===== src/rtl/disp_switch_pkg.sv =====
// Shared constants for the classify-and-route stage: arbitration modes and
// default word geometry.
package disp_switch_pkg;

    localparam int DEF_DATA_SIZE = 10;
    localparam int DEF_MAIN_SIZE = 8;

    typedef enum logic {
        PRIO_STRICT = 1'b0,
        PRIO_RR     = 1'b1
    } prio_e;

    function automatic logic is_round_robin(input int mode);
        return mode == int'(PRIO_RR);
    endfunction

endpackage


===== src/rtl/disp_switch_sync_fifo.sv =====
// Single-clock FIFO with occupancy flags; a push into a full FIFO is accepted
// only when a pop happens in the same cycle, otherwise it is dropped.
module sync_fifo #(
    parameter int WIDTH     = 8,
    parameter int DEPTH     = 8,
    parameter int AF_THRESH = 6,
    parameter int AE_THRESH = 2
) (
    input  logic             clk,
    input  logic             reset,
    input  logic             i_push,
    input  logic             i_pop,
    input  logic [WIDTH-1:0] i_data,
    output logic [WIDTH-1:0] o_head,
    output logic             o_empty,
    output logic             o_full,
    output logic             o_almost_full,
    output logic             o_almost_empty,
    output logic             o_drop
);

    localparam int PTR_W = $clog2(DEPTH);
    localparam int CNT_W = PTR_W + 1;

    logic [WIDTH-1:0] r_mem [DEPTH];
    logic [PTR_W-1:0] r_wr_ptr;
    logic [PTR_W-1:0] r_rd_ptr;
    logic [CNT_W-1:0] r_count;
    logic             w_wr_en;
    logic             w_rd_en;

    assign o_empty        = (r_count == '0);
    assign o_full         = (r_count == CNT_W'(DEPTH));
    assign o_almost_full  = (r_count >= CNT_W'(AF_THRESH));
    assign o_almost_empty = (r_count <= CNT_W'(AE_THRESH));

    assign w_rd_en = i_pop & ~o_empty;
    assign w_wr_en = i_push & (~o_full | w_rd_en);
    assign o_drop  = i_push & ~w_wr_en;

    // When full, write and read pointers coincide; the head is read before the
    // edge that overwrites that slot, so push+pop on a full FIFO is safe.
    assign o_head = r_mem[r_rd_ptr];

    always_ff @(posedge clk) begin
        if (w_wr_en) begin
            r_mem[r_wr_ptr] <= i_data;
        end
    end

    always_ff @(posedge clk) begin
        if (reset) begin
            r_wr_ptr <= '0;
            r_rd_ptr <= '0;
            r_count  <= '0;
        end else begin
            if (w_wr_en) begin
                r_wr_ptr <= r_wr_ptr + 1'b1;
            end
            if (w_rd_en) begin
                r_rd_ptr <= r_rd_ptr + 1'b1;
            end
            case ({w_wr_en, w_rd_en})
                2'b10:   r_count <= r_count + 1'b1;
                2'b01:   r_count <= r_count - 1'b1;
                default: r_count <= r_count;
            endcase
        end
    end

endmodule


===== src/rtl/disp_switch.sv =====
// N-channel classify-and-route stage: class field selects a channel FIFO, an
// arbiter drains one word per cycle onto a registered payload bus.
module disp_switch
    import disp_switch_pkg::*;
#(
    parameter int DATA_SIZE  = DEF_DATA_SIZE,
    parameter int MAIN_SIZE  = DEF_MAIN_SIZE,
    parameter int NUM_CH     = 4,
    parameter int FIFO_DEPTH = 8,
    parameter int AF_THRESH  = 6,
    parameter int AE_THRESH  = 2,
    parameter int PRIO_MODE  = 0,
    localparam int CH_W      = $clog2(NUM_CH)
) (
    input  logic                 clk,
    input  logic                 reset,
    input  logic [DATA_SIZE-1:0] in,
    input  logic                 in_valid,
    output logic                 in_pause,
    input  logic                 out_pause,
    output logic [MAIN_SIZE-1:0] out_data,
    output logic [CH_W-1:0]      out_ch,
    output logic                 out_valid,
    output logic [NUM_CH-1:0]    fifo_empty,
    output logic [NUM_CH-1:0]    fifo_full,
    output logic [NUM_CH-1:0]    almost_full,
    output logic [NUM_CH-1:0]    almost_empty,
    output logic [NUM_CH-1:0]    fifo_error,
    output logic                 Error
);

    logic [CH_W-1:0]      w_ch;
    logic [NUM_CH-1:0]    w_push;
    logic [NUM_CH-1:0]    w_pop;
    logic [NUM_CH-1:0]    w_drop;
    logic [MAIN_SIZE-1:0] w_head [NUM_CH];
    logic [CH_W-1:0]      w_start;
    logic [CH_W-1:0]      w_grant;
    logic                 w_found;
    logic                 w_pop_any;

    logic [MAIN_SIZE-1:0] r_out_data;
    logic [CH_W-1:0]      r_out_ch;
    logic                 r_out_valid;
    logic [CH_W-1:0]      r_last_grant;
    logic [NUM_CH-1:0]    r_fifo_error;

    assign w_ch = in[MAIN_SIZE +: CH_W];

    // Class bits above the channel index carry no routing information.
    if (DATA_SIZE > MAIN_SIZE + CH_W) begin : g_class_hi
        logic w_class_hi_unused;
        assign w_class_hi_unused = ^in[DATA_SIZE-1:MAIN_SIZE+CH_W];
    end

    for (genvar g = 0; g < NUM_CH; g++) begin : g_ch
        assign w_push[g] = in_valid & (w_ch == CH_W'(g));

        sync_fifo #(
            .WIDTH     (MAIN_SIZE),
            .DEPTH     (FIFO_DEPTH),
            .AF_THRESH (AF_THRESH),
            .AE_THRESH (AE_THRESH)
        ) u_fifo (
            .clk            (clk),
            .reset          (reset),
            .i_push         (w_push[g]),
            .i_pop          (w_pop[g]),
            .i_data         (in[MAIN_SIZE-1:0]),
            .o_head         (w_head[g]),
            .o_empty        (fifo_empty[g]),
            .o_full         (fifo_full[g]),
            .o_almost_full  (almost_full[g]),
            .o_almost_empty (almost_empty[g]),
            .o_drop         (w_drop[g])
        );
    end

    // Strict priority always scans from channel 0; round robin scans from the
    // channel after the last one actually popped.
    assign w_start = is_round_robin(PRIO_MODE) ? r_last_grant + 1'b1 : '0;

    always_comb begin
        logic [CH_W-1:0] idx;
        w_found = 1'b0;
        w_grant = '0;
        for (int i = 0; i < NUM_CH; i++) begin
            idx = w_start + CH_W'(i);
            if (!w_found && !fifo_empty[idx]) begin
                w_found = 1'b1;
                w_grant = idx;
            end
        end
    end

    assign w_pop_any = ~out_pause & w_found;
    assign w_pop     = w_pop_any ? (NUM_CH'(1) << w_grant) : '0;

    always_ff @(posedge clk) begin
        if (reset) begin
            r_out_valid  <= 1'b0;
            r_out_data   <= '0;
            r_out_ch     <= '0;
            r_last_grant <= CH_W'(NUM_CH - 1);
            r_fifo_error <= '0;
        end else begin
            r_out_valid  <= w_pop_any;
            r_fifo_error <= r_fifo_error | w_drop;
            if (w_pop_any) begin
                r_out_data   <= w_head[w_grant];
                r_out_ch     <= w_grant;
                r_last_grant <= w_grant;
            end
        end
    end

    assign out_data   = r_out_data;
    assign out_ch     = r_out_ch;
    assign out_valid  = r_out_valid;
    assign fifo_error = r_fifo_error;
    assign Error      = |r_fifo_error;
    assign in_pause   = |almost_full;

endmodule


===== config.mk =====
export PLATFORM = ihp-sg13g2
export DESIGN_NAME = disp_switch
export DESIGN_NICKNAME = d
export VERILOG_FILES = /design/src/rtl/disp_switch_pkg.sv /design/src/rtl/disp_switch_sync_fifo.sv /design/src/rtl/disp_switch.sv
export SDC_FILE = /design/constraint.sdc
export NUM_CORES = 1
export LEC_CHECK = 0
export ABC_AREA = 1
export BUFFER_PORTS_ARGS = -buffer_cell sg13g2_buf_2
export CORE_ASPECT_RATIO = 1.4
export CORE_MARGIN = 24
export CORE_UTILIZATION = 30
export CTS_CLUSTER_DIAMETER = 100
export CTS_CLUSTER_SIZE = 6
export DETAILED_ROUTE_END_ITERATION = 8
export GPL_TIMING_DRIVEN = 0
export PLACE_DENSITY_LB_ADDON = 0.05
export SYNTH_ARGS = -nofsm -noshare
export SYNTH_HDL_FRONTEND = slang
export SYNTH_SLANG_ARGS = --single-unit

===== constraint.sdc =====
create_clock -name clk -period 1.6 [get_ports clk]
set_input_delay 0.32 -clock clk [delete_from_list [all_inputs] [get_ports clk]]
set_output_delay 0.32 -clock clk [all_outputs]
set_load 0.005 [all_outputs]

# After elaboration in Yosys (flattened, before gate mapping)
# Memories as Yosys holds them, arrays and structs flattened. A register that Yosys moved wholly into a read port is not among the register bits.
# Cells that the tools add are included.
# totals
reg_bits	55
mem_bits_rw	256
in_bits	14
out_inout_bits	33
wordCells	147
mem_count	4
# op_classes
addsub	16
order_cmp	9
eq_ne	15
n_shift	1
mux	31
bitwise_logic	36
n_reduce_logical	19
# memory_table
name	words	width	read_ports	rd_clocked_by_memory_dff	wr	line_no	text
g_ch[0].u_fifo.r_mem	8	8	1	1	1	disp_switch_sync_fifo.sv:25	logic [WIDTH-1:0] r_mem [DEPTH];
g_ch[1].u_fifo.r_mem	8	8	1	1	1	disp_switch_sync_fifo.sv:25	
g_ch[2].u_fifo.r_mem	8	8	1	1	1	disp_switch_sync_fifo.sv:25	
g_ch[3].u_fifo.r_mem	8	8	1	1	1	disp_switch_sync_fifo.sv:25	
# op_table
operator	count
$pmux W4 S2	4
$add A3 B1 Y3 const B	8
$mux W3	8
$and A1 B1 Y1	17
$add A4 B1 Y4 const B	4
$bmux W8 S2	1
$eq A4 B4 Y1 const B	4
$ge A4 B3 Y1 const B	4
$le A4 B2 Y1 const B	4
$logic_not A4 Y1	4
$mux W8	2
$sub A4 B1 Y4 const B	4
$mux W1	13
$not A1 Y1	13
$eq A2 B2 Y1 const B	6
$eq A2 B1 Y1 const B	5
$reduce_bool A2 Y1	4
$reduce_or A4 Y1	2
$logic_not A1 Y1	5
$mux W2	2
$mux W4	1
$or A1 B1 Y1	4
$or A4 B4 Y4	1
$shl A1 B2 Y4 const A	1
4 further kinds	6

# Longest topological paths before layout
# Gate-level depths: netlist (run 1).
# logic_depth
word_depth	18
ltp_mapped	16
ltp_nobuf	14

# Cells and area by module
# A second synthesis (run 1) with hierarchy kept.
# hier_totals
cells_unflattened	1871
area_unflattened_um2	29218.5
# by_module_without_submodules
module	n_inst	cells_per_inst	area_per_inst_um2	seq_area_each_um2
sync_fifo	4	434	6837.9	3772.1
disp_switch	1	135	1867.0	734.8

# Worst setup path before layout (run 1)
# OpenSTA, ideal clock, no wires.
# synth_timing
kind	flip-flop to flip-flop
from	register g_ch[1].u_fifo.r_count[0]
to	memory g_ch[3].u_fifo.r_mem[2][7]
setup_time_ns	0.128
arrival_ns	1.314
t_required_ns	1.472
slack_ns	0.158
path_stages_with_launch	13
n_path_buf	3
path_cell_list	dfrbpq_1 buf_8 nor2_1 nand2_1 nor3_2 and2_2 nand2_2 a21oi_2 nor2b_2 nand3_1 buf_4 buf_4 o21ai_1
# synth_between
elab_chain_len	17
word_cells_on_any_way	21
cone_classes	1 x shift; 9 x mux; 4 x bitwise; 7 x reduce/logical
# synth_rtl
element	line_no	text
from (decl)	disp_switch_sync_fifo.sv:28	logic [CNT_W-1:0] r_count;
from (signal assigned)	disp_switch_sync_fifo.sv:64	2'b10: r_count <= r_count + 1'b1;
from (signal assigned)	disp_switch_sync_fifo.sv:65	2'b01: r_count <= r_count - 1'b1;
from (signal assigned)	disp_switch_sync_fifo.sv:66	default: r_count <= r_count;
$logic_not A4 Y1 *	disp_switch_sync_fifo.sv:32	assign o_empty = (r_count == '0);
$logic_not A1 Y1 *	disp_switch.sv:89	if (!w_found && !fifo_empty[idx]) begin
$logic_and A1 B1 Y1 *	disp_switch.sv:89	
$mux W1	disp_switch.sv:89	
$logic_not A1 Y1	disp_switch.sv:89	
$logic_and A1 B1 Y1	disp_switch.sv:89	
$mux W1	disp_switch.sv:89	
$logic_not A1 Y1	disp_switch.sv:89	
$logic_and A1 B1 Y1	disp_switch.sv:89	
$mux W2 / $mux W1 (equally long branches)	disp_switch.sv:89	
$shl A1 B2 Y4 / $and A1 B1 Y1 (equally long branches)	disp_switch.sv:97, disp_switch.sv:96	
$mux W4 *	disp_switch.sv:97	assign w_pop = w_pop_any ? (NUM_CH'(1) << w_grant) : '0;
$and A1 B1 Y1 *	disp_switch_sync_fifo.sv:37	assign w_rd_en = i_pop & ~o_empty;
$or A1 B1 Y1 *	disp_switch_sync_fifo.sv:38	assign w_wr_en = i_push & (~o_full | w_rd_en);
$and A1 B1 Y1 *	disp_switch_sync_fifo.sv:38	
$mux W1 *	disp_switch_sync_fifo.sv:46	if (w_wr_en) begin
$mux W1 (not written as such) *	disp_switch_sync_fifo.sv:47	r_mem[r_wr_ptr] <= i_data;
to (decl)	disp_switch_sync_fifo.sv:25	
# Mark *: on every way between the ends. The rest lies on a longest branch, timed or not.

# Worst setup path in the final report (run 1)
# layout_timing
from	register g_ch[1].u_fifo.r_count[2]
to	memory g_ch[3].u_fifo.r_mem[2][1]
# The elaborated chain is that of the path after synthesis.

==> results of run 1 <==
worst max-delay path by stage:
stage,from,end,slack [ns],depth (start not counted)
after floorplan,g_ch[1].u_fifo.r_count[0],g_ch[3].u_fifo.r_mem[2][7],0.16,12
after global placement,g_ch[1].u_fifo.r_count[2],out_data[0],-0.44,11
after detailed placement,g_ch[1].u_fifo.r_count[0],out_data[6],-0.69,13
after CTS,g_ch[2].u_fifo.r_count[0],g_ch[3].u_fifo.r_mem[2][1],-0.12,14
after global routing,g_ch[1].u_fifo.r_count[2],g_ch[3].u_fifo.r_mem[2][1],-0.24,13
final,g_ch[1].u_fifo.r_count[2],g_ch[3].u_fifo.r_mem[2][1],-0.11,13
registers in the layout (all words and copies together) (netlist names), named ones only:
signal	cells
g_ch.u_fifo.r_mem	256
out_ch	2
g_ch.u_fifo.r_wr_ptr	12
out_data	8
fifo_error	4
g_ch.u_fifo.r_count	16
out_valid	1
g_ch.u_fifo.r_rd_ptr	12
cells in the mapped netlist:
master / count / area (um^2)
nor2_1: 92 / 667.7
xnor2_1: 11 / 159.7
buf_2: 15 / 136.1
a21oi_1: 205 / 1860
nand2_1: 273 / 1981
o21ai_1: 362 / 3284
nor2b_1: 7 / 63.50
inv_2: 2 / 14.52
or4_1: 1 / 14.52
inv_1: 168 / 914.5
a21o_1: 1 / 12.70
nor4_1: 4 / 43.55
nand4_1: 2 / 21.77
nand2_2: 24 / 261.3
nand2b_1: 76 / 689.5
nor2_2: 6 / 65.32
and3_1: 2 / 25.40
buf_4: 13 / 188.7
nand3b_1: 1 / 12.70
buf_1: 109 / 791.1
a21oi_2: 2 / 29.03
and2_2: 1 / 10.89
nor2b_2: 2 / 25.40
buf_8: 2 / 47.17
tiehi: 1 / 7.258
dfrbpq_1: 323 / 15820
and2_1: 1 / 9.072
nor3_1: 35 / 317.5
nand3_1: 88 / 798.3
a221oi_1: 5 / 72.58
nor3_2: 8 / 130.6
cell families after synthesis:
kind of cell / Yosys count / synth area share (%)
DFF: 323 / 55.56
and+or+nand+nor: 623 / 18.04
AOI/OAI and AO/OA: 575 / 18.46
other: 1 / 0.02548
buffers and inverters: 309 / 7.346
xor gates and xnor gates: 11 / 0.5607
cell type report:
type,instances,area share (%)
clock buffers,65,7.626
inverters,170,2.567
plain buffers,131,3.825
repair buffers,312,10.39
tie cells,323,6.063
multi-input cells,1209,28.54
clock inverters,1,0.01408
flip-flops and latches,323,40.98
layer usage:
layer / routed length, um / part of all wire, %
Metal5: 25 / 0.031
Metal4: 2933 / 3.6
Metal3: 33090 / 41
Metal2: 44360 / 55
worst max-delay path, delay by kind of cell (launching register included):
family	cells	cell delay, ns
buffers and inverters	4	0.39
AND/OR/NAND/NOR	7	0.81
AO/OA/AOI/OAI	2	0.15
flip-flops	1	0.19
power groups by stage:
stage / combinational, mW / clock, mW / sequential, mW
after floorplan: 2.21 / 0 / 12.2
after global placement: 3.63 / 0 / 12.2
after detailed placement: 3.82 / 0 / 12.2
after CTS: 4.57 / 8.79 / 12.2
after global routing: 5.22 / 9.11 / 12.3
final: 4.70 / 8.69 / 12.2
through the flow:
stage          utilization [%]  setup TNS (ns)  hold WS [ns]
6_report                 41.39          -4.413        0.2236
5_1_grt                  41.39          -28.11        0.1646
4_1_cts                  39.28          -3.094        0.1698
3_5_place_dp             34.19         -101.60        0.2781
3_3_place_gp             33.35          -75.68        0.2733
2_1_floorplan                -               0        0.2572
what timing repair did:
item / in CTS / in global routing
endpoints found under the setup margin: 264 / 282
cloned: 0 / 0
setup buffers: 109 / 77
pin swaps: 54 / 53
resized for setup: 198 / 231
==> impl_metrics.csv, run 1 <==
group,metric,value,unit
critical_path,end_kind,"register",
route,wl_per_cell,31.73,um
power_and_ir_drop,internal_power,19.67,mW
global_routing,grt_use_metal2,20.79,%
worst_hold_path,hp-start,"in[7]",
timing,worst_pin_slew,0.4115,ns
route,drt-total-wl,80.41,mm
global_routing,grt.overflow.total,0,
critical_path,cp_max_fo,8,
cts,clockBufferDepth,3,
timing,rsz0062_at_grt,"true",
placed_design,dpl-instance-area,0.03194,mm^2
power_and_ir_drop,p_leak,3643,nW
global_routing,use_metal3,12.06,%
logic_synthesis,yosysWarnings,1,
logic_synthesis,postSynthRegisterBits,323,
route,vias,14469,
layout,multi_input_area,0.01103,mm^2
layout,antenna_cells,0,
critical_path,worstPathCellList,"nor2_2 -> nand2_2 -> nor3_2 -> and2_2 -> nand2_2 -> a21oi_2 -> buf_8 -> nor2b_2 -> nand3_1 -> buf_4 -> buf_8 -> buf_16 -> o21ai_1",
global_routing,antenna_found_initial,0,
cts,clock-sinks,323,
critical_path,timing.rr.end,"g_ch[3].u_fifo.r_mem[2][1]",
global_routing,grt_usage,8.068,%
global_routing,grt_busiest_layer,"Metal2",
cts,numCtsBuffers,63,
route,drc,0,
cts,cts_tree,"built",
cts,clkTransAtPathRegs,0.02,ns
cts,cts_hold_buf,0,
placed_design,dp_slack,-0.6940,ns
floorplanning,initial_core_util,30.48,%
run_status,status,"finished with violations",
worst_hold_path,holdPathEnd,"g_ch[0].u_fifo.r_mem[6][7]",
logic_synthesis,synth_cell_types,31,
critical_path,slowest_delay,0.19,ns
logic_synthesis,synthCells,1842,
logic_synthesis,synth_area,0.02848,mm^2
power_and_ir_drop,pwr-share-clk,33.9,%
floorplanning,num_rows,95,
run,maxCapViolations,0,
timing,min_period,1.713,ns
layout,nets,2547,
layout,design_area,0.03866,mm^2
floorplanning,nWellTaps,0,
power_and_ir_drop,irDropWorstVdd,10.79,mV
layout,final_cell_mix,"o21ai_1, tiehi, dfrbpq_1, nand2_1, buf_1",
cts,insertion_delay,0.29,ns
timing,fin_crit_sh,107.0,%
global_routing,grt_max_degree,9,
critical_path,critPathArrivalTime,1.86,ns
floorplanning,die_area,0.1272,mm^2
layout,area_delta_synth_final,35.77,%
global_routing,grt_pass1_vias,14301,
worst_hold_path,hold_depth,3,
floorplanning,io_pins,47,
global_routing,grtUsagemetal4,0.2510,%
route,ant_nets,0,
route,vias_per_cell,5.710,
run_status,violations,"setup timing",
floorplanning,coreArea,0.09342,mm^2
critical_path,r2r-start,"g_ch[1].u_fifo.r_count[2]",
power_and_ir_drop,power_frac_comb,18.4,%
power_and_ir_drop,power,25.60,mW
timing,fin_skew,0.007586,ns
cts,cts_root_buf,"buf_16",
timing,setup_viol,97,
floorplanning,die_h,412.6,um
power_and_ir_drop,p_per_area,662.0,mW/mm^2
worst_hold_path,hold_class,"primary input to register",
timing,drv_fanout,0,
layout,register_area,0.01584,mm^2
placed_design,placed_cells,2309,
route,dr.first_iter.drc_count,729,
critical_path,worstSetupStartpointType,"register",
critical_path,required,1.75,ns
timing,fmax,583.9,MHz
critical_path,rrSetupSlack,-0.11,ns
cts,h-tree-depth,3,
power_and_ir_drop,p_sw_share,23.12,%
timing,slew_headroom,83.59,%
timing,slew_violations,0,
layout,final_common_cell,"o21ai_1",
logic_synthesis,ys_seq_area_share,55.56,%
global_routing,grt_pass1_wl,112.8,mm
placed_design,port_buffers,38,
critical_path,worst-r2r-cell-count,13,
layout,drive_gt1_share,17.68,%
logic_synthesis,avgSynthCellArea,15.46,um^2
power_and_ir_drop,power.switching,5.917,mW
critical_path,crit_type,"register to register",
power_and_ir_drop,p_seq_share,47.7,%
critical_path,slowest_stage,"dfrbpq_2",
placed_design,dpl.hpwl,59.80,mm
layout,finalNonFillerCells,2534,
layout,fillCellCount,5864,
floorplanning,die_w,308.4,um
placed_design,gp_congestion,0.4976,
route,dr.pass1.iters,4,
timing,setup_slack,-0.1127,ns
timing,hold_viol,0,
No activity file was read; power rests on OpenSTA's default activity.
==> inputs of run 2 (changes only) <==
--- a/config.mk
+++ b/config.mk
@@ -5,7 +5,6 @@
 export SDC_FILE = /design/constraint.sdc
 export NUM_CORES = 1
 export LEC_CHECK = 0
-export ABC_AREA = 1
 export BUFFER_PORTS_ARGS = -buffer_cell sg13g2_buf_2
 export CORE_ASPECT_RATIO = 1.4
 export CORE_MARGIN = 24
==> run 2 against run 1 <==
Compared with the run above: largest power group unchanged; worst hold slack improved by 0.060 ns; setup slack lost 0.020 ns; largest cell class unchanged; highest routed layer is now Metal4; core utilization fell by 2.6 points; the flow still finishes with violations (setup timing); non-clock buffer count fell by 162; critical endpoint is now g_ch[3].u_fifo.r_mem[6][3]; maximum frequency fell by 1.2%.
==> impl_metrics.csv, run 2 <==
group,metric,value,unit
run_status,status,"finished with violations",
run_status,violations,"setup timing",
cts,clkTransAtPathRegs,0.02,ns
global_routing,antenna_found_initial,1,
critical_path,end_kind,"register",
cts,insertion_delay,0.29,ns
timing,min_period,1.733,ns
layout,finalNonFillerCells,1695,
timing,slew_violations,0,
critical_path,worstSetupStartpointType,"register",
critical_path,cpMostUsedCell,"buf_8",
critical_path,cp_max_fo,8,
cts,clockBufferDepth,3,
logic_synthesis,synthFlopType,"dfrbpq_1",
logic_synthesis,synth.most_common_cell,"dfrbpq_1",
cts,cts_tree,"built",
timing,worst_pin_slew,0.4778,ns
power_and_ir_drop,p_leak,3747,nW
critical_path,slowest_delay,0.23,ns
placed_design,dpl.hpwl,50.69,mm
layout,final_cell_mix,"tiehi, dfrbpq_1, mux2_1, buf_1, buf_16",
floorplanning,coreArea,0.09159,mm^2
logic_synthesis,synthDominantCellAreaShare,56.59,%
logic_synthesis,synth_cell_types,40,
critical_path,path_delay_family,"simple AND/OR/NAND/NOR gates",
layout,design_area,0.03554,mm^2
floorplanning,initial_core_util,30.53,%
route,vias,9839,
power_and_ir_drop,p_seq_share,44.5,%
logic_synthesis,ys_seq_area_share,56.59,%
power_and_ir_drop,p_sw_share,22.89,%
cts,cts_root_buf,"buf_16",
critical_path,crit_type,"register to register",
timing,hold_viol,0,
layout,multi_input_area,0.01104,mm^2
placed_design,placed_cells,1581,
timing,fin_crit_sh,108.3,%
timing,setup_slack,-0.1327,ns
placed_design,gp_congestion,0.4929,
timing,slew_headroom,80.94,%
layout,largest_register_ff_count,256,
route,dr.pass1.iters,4,
timing,tns,-10.86,ns
global_routing,grt_pass1_wl,95.87,mm
timing,drv_fanout,0,
critical_path,worstPathCellList,"or4_1 -> buf_8 -> inv_8 -> buf_16 -> buf_16 -> nand4_1 -> a21oi_2 -> buf_8 -> nor2b_2 -> and3_1 -> buf_8 -> mux2_1",
power_and_ir_drop,pwr-share-clk,31.2,%
floorplanning,io_pins,47,
placed_design,dpl-instance-area,0.03103,mm^2
layout,top_register,"g_ch.u_fifo.r_mem",
logic_synthesis,avgSynthCellArea,23.96,um^2
timing,fin_skew,0.009537,ns
route,wl_metal4,1.126,mm
layout,antenna_cells,0,
floorplanning,die_h,409.2,um
placed_design,dp_slack,-1.242,ns
run,maxCapViolations,0,
route,wl_metal2,39.58,mm
global_routing,grt_usage,7.214,%
cts,cts_hold_buf,0,
worst_hold_path,hold_class,"primary input to register",
logic_synthesis,synthCells,1167,
logic_synthesis,synth_area,0.02796,mm^2
layout,nets,1708,
floorplanning,die_area,0.1252,mm^2
floorplanning,num_rows,94,
route,dr.first_iter.drc_count,394,
timing,fmax,577.1,MHz
layout,reg_top3,"g_ch.u_fifo.r_mem: 256 flops, g_ch.u_fifo.r_count: 16 flops",
layout,final_common_cell,"tiehi",
timing,setup_viol,187,
layout,fillCellCount,5517,
critical_path,cp.buffers_inverters,6,
route,wl_per_cell,40.38,um
power_and_ir_drop,power.switching,6.371,mW
power_and_ir_drop,p_per_area,783.3,mW/mm^2
layout,drive_gt1_share,15.40,%
route,drt-total-wl,68.45,mm
global_routing,grt.overflow.total,0,
cts,numCtsBuffers,63,
layout,register_area,0.01584,mm^2
critical_path,rrSetupSlack,-0.13,ns
critical_path,critPathArrivalTime,1.90,ns
layout,area_delta_synth_final,27.10,%
logic_synthesis,yosysWarnings,1,
global_routing,grt_pass1_vias,10806,
logic_synthesis,synth_common_cells,"dfrbpq_1, mux2_1, buf_1",
floorplanning,die_w,306.0,um
critical_path,required,1.76,ns
power_and_ir_drop,power_frac_comb,24.3,%
power_and_ir_drop,internal_power,21.46,mW
cts,clock-sinks,323,
logic_synthesis,ys_top_cells_by_area,"dfrbpq_1, mux2_1, mux4_1",
route,metal3_length,27.74,mm
critical_path,slowest_stage,"or4_1",
placed_design,port_buffers,36,
logic_synthesis,synth_largest_area_cell,"dfrbpq_1",
route,drc,0,
route,vias_per_cell,5.805,
global_routing,grt_max_degree,9,
cts,h-tree-depth,3,
power_and_ir_drop,irDropWorstVdd,18.24,mV
timing,rsz0062_at_grt,"true",
floorplanning,nWellTaps,0,
route,ant_nets,0,
logic_synthesis,postSynthRegisterBits,323,
## run 2: cell types whose count changed in the layout (fill, tap and decap cells not counted), sizes merged, moves of 18 or more
cell    change
a21oi     -162
buf       -162
inv       -153
mux2      +266
mux4       +64
nand2     -268
nand2b     -66
nand3      -70
nor2       -28
nor2b      +18
nor3       -21
o21ai     -343
## run 2: metal layers
| layer | track usage, % | vias up | part of all wire (%) |
|---|---|---|---|
| Metal1 | - | 5216 | - |
| Metal2 | 19.00 | 4544 | 58 |
| Metal3 | 10.56 | 79 | 41 |
| Metal4 | 0.1806 | 0 | 1.6 |
| Metal5 | 0 | - | 0 |
## run 2: power groups by stage
stage          Clock [mW]  Sequential (mW)  Combinational, mW
2_1_floorplan           0             12.3               3.72
4_1_cts              8.79             12.4               6.54
6_report             8.69             12.4               6.76
5_1_grt              9.12             12.5               7.33
3_5_place_dp            0             12.4               5.60
3_3_place_gp            0             12.4               5.39
## run 2: worst register-to-register path: cells and delay by family, from the launching register on
kind / cells / stage delay [ns]
multiplexers: 1 / 0.17
AND/OR/NAND/NOR: 4 / 0.69
flip-flops: 1 / 0.19
buffers and inverters: 6 / 0.46
AO/OA/AOI/OAI: 1 / 0.11
## run 2: final cells by class
| cell class | count | area share [%] |
|---|---|---|
| sequential | 323 | 44.57 |
| tie | 323 | 6.596 |
| inverter | 17 | 0.3165 |
| buffer | 122 | 3.962 |
| clock inverter | 1 | 0.01532 |
| clock buffer | 65 | 8.296 |
| multi-input combinational | 685 | 31.07 |
| timing repair buffer | 159 | 5.172 |
## run 2: cell families after synthesis
kind of cell / Yosys count / share of synthesized area [%]
multiplexers: 330 / 25.98
flip-flops: 323 / 56.59
AND/OR/NAND/NOR: 227 / 7.248
buffers and inverters: 158 / 4.853
AO/OA/AOI/OAI: 97 / 3.698
XOR/XNOR: 31 / 1.609
other: 1 / 0.02595
## run 2: per-stage QoR
step                      power (mW)  hold slack, ns  util [%]
after global routing           28.91          0.2536     38.81
final                          27.84          0.2831     38.81
after CTS                      27.71          0.2337     38.43
after floorplan                16.03          0.2773         -
after global placement         17.80          0.2873     33.44
after detailed placement       18.01          0.2938     33.88
## run 2: timing repair
action / in CTS / in global routing
resized for setup: 137 / 50
setup buffers: 52 / 29
endpoints found under the setup margin: 317 / 289
pin swaps: 25 / 25
## run 2: worst paths after layout
path / from / cells past startpoint / to
min reg2reg: fifo_error[1] / 2 / fifo_error[1]
max: g_ch[0].u_fifo.r_count[3] / 12 / g_ch[3].u_fifo.r_mem[6][3]
min: in[7] / 2 / g_ch[0].u_fifo.r_mem[0][7]
max reg2reg: g_ch[0].u_fifo.r_count[3] / 12 / g_ch[3].u_fifo.r_mem[6][3]
